### config.mk
export PLATFORM = asap7
export DESIGN_NAME = subc_ctl_bank
export DESIGN_NICKNAME = d
export VERILOG_FILES = /design/src/rtl/subc_ctl_bank_pkg.sv /design/src/rtl/subc_ctl_bank_fsm.sv /design/src/rtl/subc_ctl_bank.sv
export SDC_FILE = /design/constraint.sdc
export NUM_CORES = 1
export LEC_CHECK = 0
export ABC_AREA = 0
export ABC_CLOCK_PERIOD_IN_PS = 230
export BUFFER_PORTS_ARGS = -buffer_cell BUFx3_ASAP7_75t_R
export CAP_MARGIN = 10
export CORE_ASPECT_RATIO = 0.7
export CORE_MARGIN = 1
export CORE_UTILIZATION = 60
export CORNER = BC
export CTS_BUF_LIST = BUFx8_ASAP7_75t_R
export DETAILED_ROUTE_END_ITERATION = 6
export PLACE_DENSITY = 0.84
export REMOVE_ABC_BUFFERS = 1
export SYNTH_ARGS = -nofsm -noshare
export SYNTH_HDL_FRONTEND = slang
export SYNTH_SLANG_ARGS = --single-unit
### constraint.sdc
# times in ps, capacitances in fF
create_clock -name clk -period 230 [get_ports clk]
set_input_delay 46 -clock clk [delete_from_list [all_inputs] [get_ports clk]]
set_output_delay 46 -clock clk [all_outputs]
set_load 5 [all_outputs]
### src/rtl/subc_ctl_bank_pkg.sv
// Shared definitions for the sub-channel controller bank: lane FSM encoding
// and default sizing.
package subc_ctl_bank_pkg;

  localparam int SUBCH_DEF  = 4;
  localparam int LEN_W_DEF  = 6;
  localparam int MAXLEN_DEF = 32;

  typedef enum logic [1:0] {
    ST_IDLE = 2'd0,
    ST_XFER = 2'd1,
    ST_DROP = 2'd2,
    ST_REL  = 2'd3
  } subc_state_e;

endpackage

### src/rtl/subc_ctl_bank_fsm.sv
// Single sub-channel controller: tracks one frame from grant to eof and
// decides when the last input-buffer stage is popped.
//
// state | meaning
// IDLE  | no frame in progress, waiting for grant or router error
// XFER  | granted; pop only when the output port accepts
// DROP  | misrouted or over-long frame; pop every valid flit locally
// REL   | frame done; hold rt_rst until the grant is withdrawn
module subc_fsm
  import subc_ctl_bank_pkg::*;
#(
  parameter int LEN_W  = LEN_W_DEF,
  parameter int MAXLEN = MAXLEN_DEF
) (
  input  logic clk,
  input  logic rst,
  input  logic vld,
  input  logic eof,
  input  logic rt_ra,
  input  logic rt_err,
  input  logic ai2cb,
  output logic nack,
  output logic rt_rst,
  output logic busy,
  output logic ovf
);

  localparam logic [LEN_W-1:0] CNT_LAST = LEN_W'(MAXLEN - 1);
  localparam logic [LEN_W-1:0] CNT_SAT  = '1;
  localparam logic [LEN_W-1:0] CNT_ONE  = LEN_W'(1);

  subc_state_e      state_q, state_d;
  logic [LEN_W-1:0] cnt_q, cnt_d;
  logic             ovf_d;

  always_comb begin
    state_d = state_q;
    cnt_d   = cnt_q;
    ovf_d   = 1'b0;
    nack    = 1'b0;
    case (state_q)
      ST_IDLE: begin
        if (rt_err)     state_d = ST_DROP;
        else if (rt_ra) state_d = ST_XFER;
      end
      ST_XFER: begin
        nack = vld & ai2cb;
        if (nack) begin
          cnt_d = cnt_q + CNT_ONE;
          if (eof) begin
            state_d = ST_REL;
          end else if (cnt_q == CNT_LAST) begin
            state_d = ST_DROP;
            ovf_d   = 1'b1;
          end
        end
      end
      ST_DROP: begin
        nack = vld;
        if (nack) begin
          // Dropping has no length limit; saturate rather than wrap.
          if (cnt_q != CNT_SAT) cnt_d = cnt_q + CNT_ONE;
          if (eof) state_d = ST_REL;
        end
      end
      ST_REL: begin
        if (!rt_ra) state_d = ST_IDLE;
      end
      default: state_d = ST_IDLE;
    endcase
    if (state_d == ST_IDLE) cnt_d = '0;
    if (rst) nack = 1'b0;
  end

  always_ff @(posedge clk) begin
    if (rst) begin
      state_q <= ST_IDLE;
      cnt_q   <= '0;
      rt_rst  <= 1'b0;
      busy    <= 1'b0;
      ovf     <= 1'b0;
    end else begin
      state_q <= state_d;
      cnt_q   <= cnt_d;
      rt_rst  <= (state_d == ST_REL);
      busy    <= (state_d != ST_IDLE);
      ovf     <= ovf_d;
    end
  end

endmodule

### src/rtl/subc_ctl_bank.sv
// Bank of independent sub-channel controllers for one router input port;
// the top level only slices the per-lane vectors.
module subc_ctl_bank
  import subc_ctl_bank_pkg::*;
#(
  parameter int SUBCH  = SUBCH_DEF,
  parameter int LEN_W  = LEN_W_DEF,
  parameter int MAXLEN = MAXLEN_DEF
) (
  input  logic             clk,
  input  logic             rst,
  input  logic [SUBCH-1:0] vld,
  input  logic [SUBCH-1:0] eof,
  input  logic [SUBCH-1:0] rt_ra,
  input  logic [SUBCH-1:0] rt_err,
  input  logic [SUBCH-1:0] ai2cb,
  output logic [SUBCH-1:0] nack,
  output logic [SUBCH-1:0] rt_rst,
  output logic [SUBCH-1:0] busy,
  output logic [SUBCH-1:0] ovf
);

  for (genvar g = 0; g < SUBCH; g++) begin : g_lane
    subc_fsm #(
      .LEN_W (LEN_W),
      .MAXLEN(MAXLEN)
    ) u_fsm (
      .clk   (clk),
      .rst   (rst),
      .vld   (vld[g]),
      .eof   (eof[g]),
      .rt_ra (rt_ra[g]),
      .rt_err(rt_err[g]),
      .ai2cb (ai2cb[g]),
      .nack  (nack[g]),
      .rt_rst(rt_rst[g]),
      .busy  (busy[g]),
      .ovf   (ovf[g])
    );
  end

endmodule

==> flow_metrics.env, run 1 <==
export IMPL_power_frac_clock=0.262
export IMPL_yosysTopAreaCellShare=0.352
export IMPL_antenna_violating_nets_post_route=0
export IMPL_avgViaCountPerCell=6.97
export IMPL_final_cell_area_um2=42.2
export IMPL_design_final_nets=356
export IMPL_dr_wl_m3_um=286
export IMPL_maxCapViolations=0
export IMPL_initial_utilization=0.632
export IMPL_timing_critical_path_to_type="output port"
export IMPL_period_minus_slack_ps=226
export IMPL_synth_distinct_cells=28
export IMPL_grt_first_pass_wirelength_mm=1.05
export IMPL_floorplan_die_width_um=11.3
export IMPL_placed_cell_area_um2=40.5
export IMPL_dominantRegCellSynth="DFFHQNx1"
export IMPL_layout_area_overhead_vs_synth_pct=15.8
export IMPL_timing_hold_violations_final=0
export IMPL_numClockSinks=44
export IMPL_internal_power_mw=0.548
export IMPL_antenna_diode_count=0
export IMPL_synthesis_area_um2=36.4
export IMPL_vias=2655
export IMPL_post_synth_inst_count=294
export IMPL_postSynthRegisterBits=44
export IMPL_power_share_combinational=0.305
export IMPL_yosysSeqAreaShare=0.352
export IMPL_dp_cells=369
export IMPL_tightest_slew_ps=47.5
export IMPL_p_sw_mw=0.239
export IMPL_ctsLongestPathBuffers=2
export IMPL_detail_route_drc_violations=0
export IMPL_final_period_utilization=0.984
export IMPL_grt_total_usage=0.0854
export IMPL_dp_hpwl_um=473
export IMPL_via_count_of_the_first_global_routing_pass=2424
export IMPL_whs_ps=24.5
export IMPL_p_per_area_nw_per_um2=18600
export IMPL_m2_length_um=256
export IMPL_synthDominantAreaCellType="DFFHQNx1"
export IMPL_clock_tree_root_cell="BUFx8"
export IMPL_cts_buffers_inserted=5
export IMPL_ios=38
export IMPL_timing_critical_path_from_type="flip-flop"
export IMPL_yosys_warnings=1
export IMPL_tritoncts="done"
export IMPL_cp_required_ps=184
export IMPL_clock_tree_htree_level_count=2
export IMPL_timing_max_slew_rel_slack=0.851
export IMPL_drt_wirelength_per_cell_um=1.67
export IMPL_tns_ps=0
export IMPL_maximum_number_of_pins_on_one_net_before_global_route_repair=14
export IMPL_netlist_top_cells_area="DFFHQNx1, XNOR2x2, AND2x2"
export IMPL_report_final_slew_viol_count=0
export IMPL_final_setup_viol_count=0
export IMPL_hold_class="in -> reg"
export IMPL_switching_share=0.304
export IMPL_asyncSetResetFlopFracSynth=0
export IMPL_clkTransAtPathRegs_ps=13
export IMPL_leakage_nw=28.1
export IMPL_floorplan_rows=23
export IMPL_criticalPathCategory="reg -> out"
export IMPL_count_of_placed_standard_cells_in_the_final_layout_fillers_left_out=381
export IMPL_seqPwrFrac=0.433
export IMPL_core_area_um2=57.7
export IMPL_timing_critical_path_fanout_max=7
export IMPL_post_place_ws_ps=20.7
export IMPL_setup_ws_ps=3.64
export IMPL_fin_total_pwr_mw=0.786
export IMPL_run_status="completed"
export IMPL_cp_data_arrival_time_ps=180
export IMPL_io_buffers=37
export IMPL_finalCoreUtilization=0.732
export IMPL_drt_iter0_markers=98
export IMPL_drive_gt1_frac=0.445
export IMPL_route_final_wire_length_um=636
export IMPL_power_ir_vdd_worst_uv=8480
export IMPL_finClkSkew_ps=2.07
export IMPL_fp_dieH_um=8.52
export IMPL_insertion_delay_ps=37
export IMPL_globalRoute_totalOverflow=0
export IMPL_die_outline_area_um2=96.4
export IMPL_synthesis_area_per_instance_um2=0.124
export IMPL_gp_congestion=0.549
export IMPL_drt_pass1_iter_count=3
export IMPL_wl_m4_um=73
export IMPL_achievable_frequency_mhz=4420
## worst max-delay path, stage by stage (launching register included)
cell and delay (ps):
DFFHQNx2 51, INVx2 17, AND3x2 30, NOR2x2 15, NOR2x1 9, BUFx3 17
## final cells by class
| type | instances | area (um2) |
|---|---|---|
| clock buffer | 5 | 0.875 |
| clock inverter | 3 | 0.190 |
| fill | 303 | 15.5 |
| inverter | 43 | 1.92 |
| multi-input combinational | 186 | 20.3 |
| sequential | 44 | 12.9 |
| tap | 46 | 1.34 |
| timing repair buffer | 54 | 4.72 |
## cell families (layout without fill, tap and decap cells)
kind of cell	Yosys count	after routing	synth area share
AND/OR/NAND/NOR	110	110	0.282
buffers and inverters	64	105	0.0956
AO/OA/AOI/OAI	63	63	0.213
flip-flops	44	44	0.352
XOR/XNOR	13	13	0.0572
## power by group through the flow
| stage | logic (mW) | clock network, mW | registers (mW) |
|---|---|---|---|
| after floorplan | 0.159 | 0 | 0.359 |
| after global placement | 0.229 | 0 | 0.349 |
| after detailed placement | 0.231 | 0 | 0.350 |
| after CTS | 0.232 | 0.207 | 0.342 |
| after global routing | 0.249 | 0.217 | 0.342 |
| final | 0.240 | 0.206 | 0.341 |
## state kept, by name, summed over array words and instances (netlist names)
signal	count
g_lane.u_fsm.rt_rst	4
g_lane.u_fsm.state_q	8
g_lane.u_fsm.cnt_q	24
g_lane.u_fsm.ovf	4
g_lane.u_fsm.busy	4
## cell usage in the layout, fill, tap and decap left out, types with 2 or more instances in the layout
cell      netlist  routed
OR4x2           2       2
DFFHQNx1       44      42
NOR2x2          0       2
AO22x1          3       3
INVx1          43      42
INVx2           0       3
AND3x2          0       2
BUFx8           0       5
NAND2x1         6       6
XNOR2x2        13      13
OA211x2        13      13
AND4x1          7       5
AOI21x1         5       5
AO31x2          2       2
AO21x1         12      12
OR4x1          13      13
DFFHQNx2        0       2
AND3x1         20      18
OR3x1           8       8
AND5x1          4       4
OR2x2           8       8
OA31x2          3       3
AO211x2         2       2
AND4x2          0       2
BUFx3           0      54
AND2x2         23      23
OR5x1           5       5
OA21x2         10      10
NOR2x1         13      11
OAI21x1        11      11
## synthesized netlist by cell type (6+ instances only)
master and count:
AO21x1 12, OA211x2 13, OA21x2 10, AND3x1 20, AND4x1 7, AND2x2 23, OR4x1 13, INVx1 43
DFFHQNx1 44, OAI21x1 11, NOR2x1 13, NAND2x1 6, XNOR2x2 13, BUFx2 20, OR3x1 8, OR2x2 8
## metal layers
metal  GRT usage  part of all wire
M2         0.204              0.40
M7             0                 0
M3         0.154              0.45
M5        0.0290             0.030
M6             0                 0
M4        0.0318              0.11
## worst paths after layout
| path | from | end | slack, ps | depth (start not counted) |
|---|---|---|---|---|
| max reg2reg | g_lane[1].u_fsm.cnt_q[1] | g_lane[1].u_fsm.cnt_q[3] | 23 | 5 |
| max | g_lane[3].u_fsm.state_q[1] | nack[3] | 4 | 5 |
| min reg2reg | g_lane[2].u_fsm.cnt_q[4] | g_lane[2].u_fsm.cnt_q[4] | 48 | 2 |
| min | eof[2] | g_lane[2].u_fsm.ovf | 25 | 3 |
## what timing repair did
item / CTS / global route
pin swaps: 1 / 1
setup endpoints to repair: 3 / 4
resized for setup: 7 / 4
setup buffers: 0 / 4
hold buffers: 0 / 0
(Power assumes the default switching activity.)
==> run 2: changes to the inputs <==
Settings changed: PLACE_DENSITY 0.84 to 0.94, TNS_END_PERCENT from default to 50.
==> flow_metrics.env, run 2 (synthesized netlist as in run 1, its figures left out) <==
export IMPL_final_common_cell="BUFx3"
export IMPL_criticalPathCategory="reg -> out"
export IMPL_placed_cell_area_um2=40.2
export IMPL_core_area_um2=57.7
export IMPL_numClockSinks=44
export IMPL_critical_path_cell_chain="INVx2 -> AND3x2 -> NOR2x2 -> NOR2x1 -> BUFx3"
export IMPL_tns_ps=0
export IMPL_timing_reg2reg_setup_slack_ps=24
export IMPL_clock_tree_root_cell="BUFx8"
export IMPL_final_period_utilization=0.980
export IMPL_post_place_ws_ps=19.1
export IMPL_ctsLongestPathBuffers=2
export IMPL_rsz0062_at_grt="false"
export IMPL_count_of_placed_standard_cells_in_the_final_layout_fillers_left_out=374
export IMPL_m2_resource_use_gr=0.188
export IMPL_worst_path_buf_inv=2
export IMPL_cp_required_ps=184
export IMPL_maximum_number_of_pins_on_one_net_before_global_route_repair=14
export IMPL_top_register="g_lane.u_fsm.cnt_q"
export IMPL_grt_first_pass_wirelength_mm=1.01
export IMPL_maxCapViolations=0
export IMPL_fp_dieH_um=8.52
export IMPL_design_final_nets=349
export IMPL_detail_route_drc_violations=0
export IMPL_dp_hpwl_um=475
export IMPL_layout_common_cells="BUFx3, DFFHQNx1, INVx1, AND2x2, AND3x1"
export IMPL_via_count_of_the_first_global_routing_pass=2432
export IMPL_hold_class="in -> reg"
export IMPL_finalCoreUtilization=0.723
export IMPL_setup_ws_ps=4.54
export IMPL_initial_utilization=0.632
export IMPL_cts_buffers_inserted=5
export IMPL_timing_critical_path_from_type="flip-flop"
export IMPL_insertion_delay_ps=37
export IMPL_p_per_area_nw_per_um2=18700
export IMPL_tightest_slew_ps=54.0
export IMPL_cp_data_arrival_time_ps=179
export IMPL_report_final_slew_viol_count=0
export IMPL_m4_track_demand_over_resource_in_global_routing=0.0280
export IMPL_layout_area_overhead_vs_synth_pct=14.4
export IMPL_global_route_peak_usage_layer="M2"
export IMPL_die_outline_area_um2=96.4
export IMPL_grtUsagem3=0.155
export IMPL_vias=2637
export IMPL_whs_ps=24.7
export IMPL_power_ir_vdd_worst_uv=8170
export IMPL_avgViaCountPerCell=7.05
export IMPL_leakage_nw=27.5
export IMPL_tritoncts="done"
export IMPL_drt_pass1_iter_count=2
export IMPL_antenna_diode_count=0
export IMPL_clkTransAtPathRegs_ps=13
export IMPL_drt_wirelength_per_cell_um=1.67
export IMPL_timing_critical_path_slowest_stage_cell="DFFHQNx2"
export IMPL_floorplan_rows=23
export IMPL_registers_with_the_highest_flip_flop_counts="g_lane.u_fsm.cnt_q (24), g_lane.u_fsm.state_q (8)"
export IMPL_timing_critical_path_to_type="output port"
export IMPL_period_minus_slack_ps=225
export IMPL_min_path_cells=3
export IMPL_grt_total_usage=0.0809
export IMPL_route_final_wire_length_um=623
export IMPL_largest_register_ffs=24
export IMPL_timing_hold_violations_final=0
export IMPL_register_to_register_path_depth=5
export IMPL_globalRoute_totalOverflow=0
export IMPL_timing_critical_path_fanout_max=7
export IMPL_timing_max_slew_rel_slack=0.831
export IMPL_finClkSkew_ps=2.27
export IMPL_drt_iter0_markers=77
export IMPL_max_stage_delay_ps=50
export IMPL_worstSetupPathDepth=5
export IMPL_drive_gt1_frac=0.448
export IMPL_run_status="completed"
export IMPL_worst_path_dominant_cell_family="simple AND/OR/NAND/NOR gates"
export IMPL_achievable_frequency_mhz=4440
export IMPL_layout_filler_cells=297
export IMPL_gp_congestion=0.568
export IMPL_antenna_violating_nets_post_route=0
export IMPL_ios=38
export IMPL_dp_cells=365
export IMPL_clock_tree_htree_level_count=2
export IMPL_io_buffers=37
export IMPL_final_cell_area_um2=41.7
export IMPL_final_setup_viol_count=0
export IMPL_floorplan_die_width_um=11.3
export IMPL_fin_total_pwr_mw=0.779
export IMPL_holdBufCountCts=0
==> run 2: cell types whose count changed in the layout (fill, tap and decap cells not counted) <==
cell      change
AND3x2        +1
BUFx3         -8
AND3x1        -1
BUFx6f        +1
DFFHQNx2      +1
INVx1         -3
INVx3         +1
INVx5         -1
DFFHQNx1      -1
INVx2         +3
==> run 2: what timing repair did <==
action / in CTS / in global routing
gates resized for setup: 9 / 8
setup endpoints to repair: 4 / 4
pin swaps: 0 / 2
setup buffers: 0 / 1
==> run 2: worst reg2reg max path, stage by stage (launching register included) <==
cell and delay (ps):
DFFHQNx1 47, OR4x1 43, OR5x1 42, OA211x2 32, XNOR2x2 21, OA21x2 15
==> run 2: worst paths after layout <==
kind,startpoint,end
worst min-delay path,eof[2],g_lane[2].u_fsm.ovf
worst max-delay path,g_lane[3].u_fsm.state_q[1],nack[3]
worst max register to register,g_lane[1].u_fsm.cnt_q[1],g_lane[1].u_fsm.cnt_q[2]
worst min register to register,g_lane[3].u_fsm.cnt_q[4],g_lane[3].u_fsm.cnt_q[4]
==> run 2: final cells by class <==
class | count | area (um2) | share of cell area
Clock buffer | 5 | 0.875 | 0.0210
Clock inverter | 3 | 0.175 | 0.00420
Inverter | 43 | 1.95 | 0.0469
Multi-Input combinational cell | 186 | 20.3 | 0.487
Sequential cell | 44 | 12.9 | 0.309
Tap cell | 46 | 1.34 | 0.0322
Timing Repair Buffer | 47 | 4.17 | 0.100
==> run 2: per-layer routing <==
| metal | vias up | wire length [um] |
|---|---|---|
| M7 | - | 0 |
| M4 | 19 | 83 |
| M5 | 0 | 17 |
| M1 | 1073 | - |
| M6 | 0 | 0 |
| M2 | 1366 | 240 |
| M3 | 179 | 281 |
==> run 2: power by group <==
group / leakage, nW / internal [mW] / total (mW) / switching (mW)
Combinational: 19.3 / 0.113 / 0.230 / 0.118
Clock: 0.859 / 0.103 / 0.204 / 0.101
Sequential: 7.29 / 0.326 / 0.344 / 0.0181
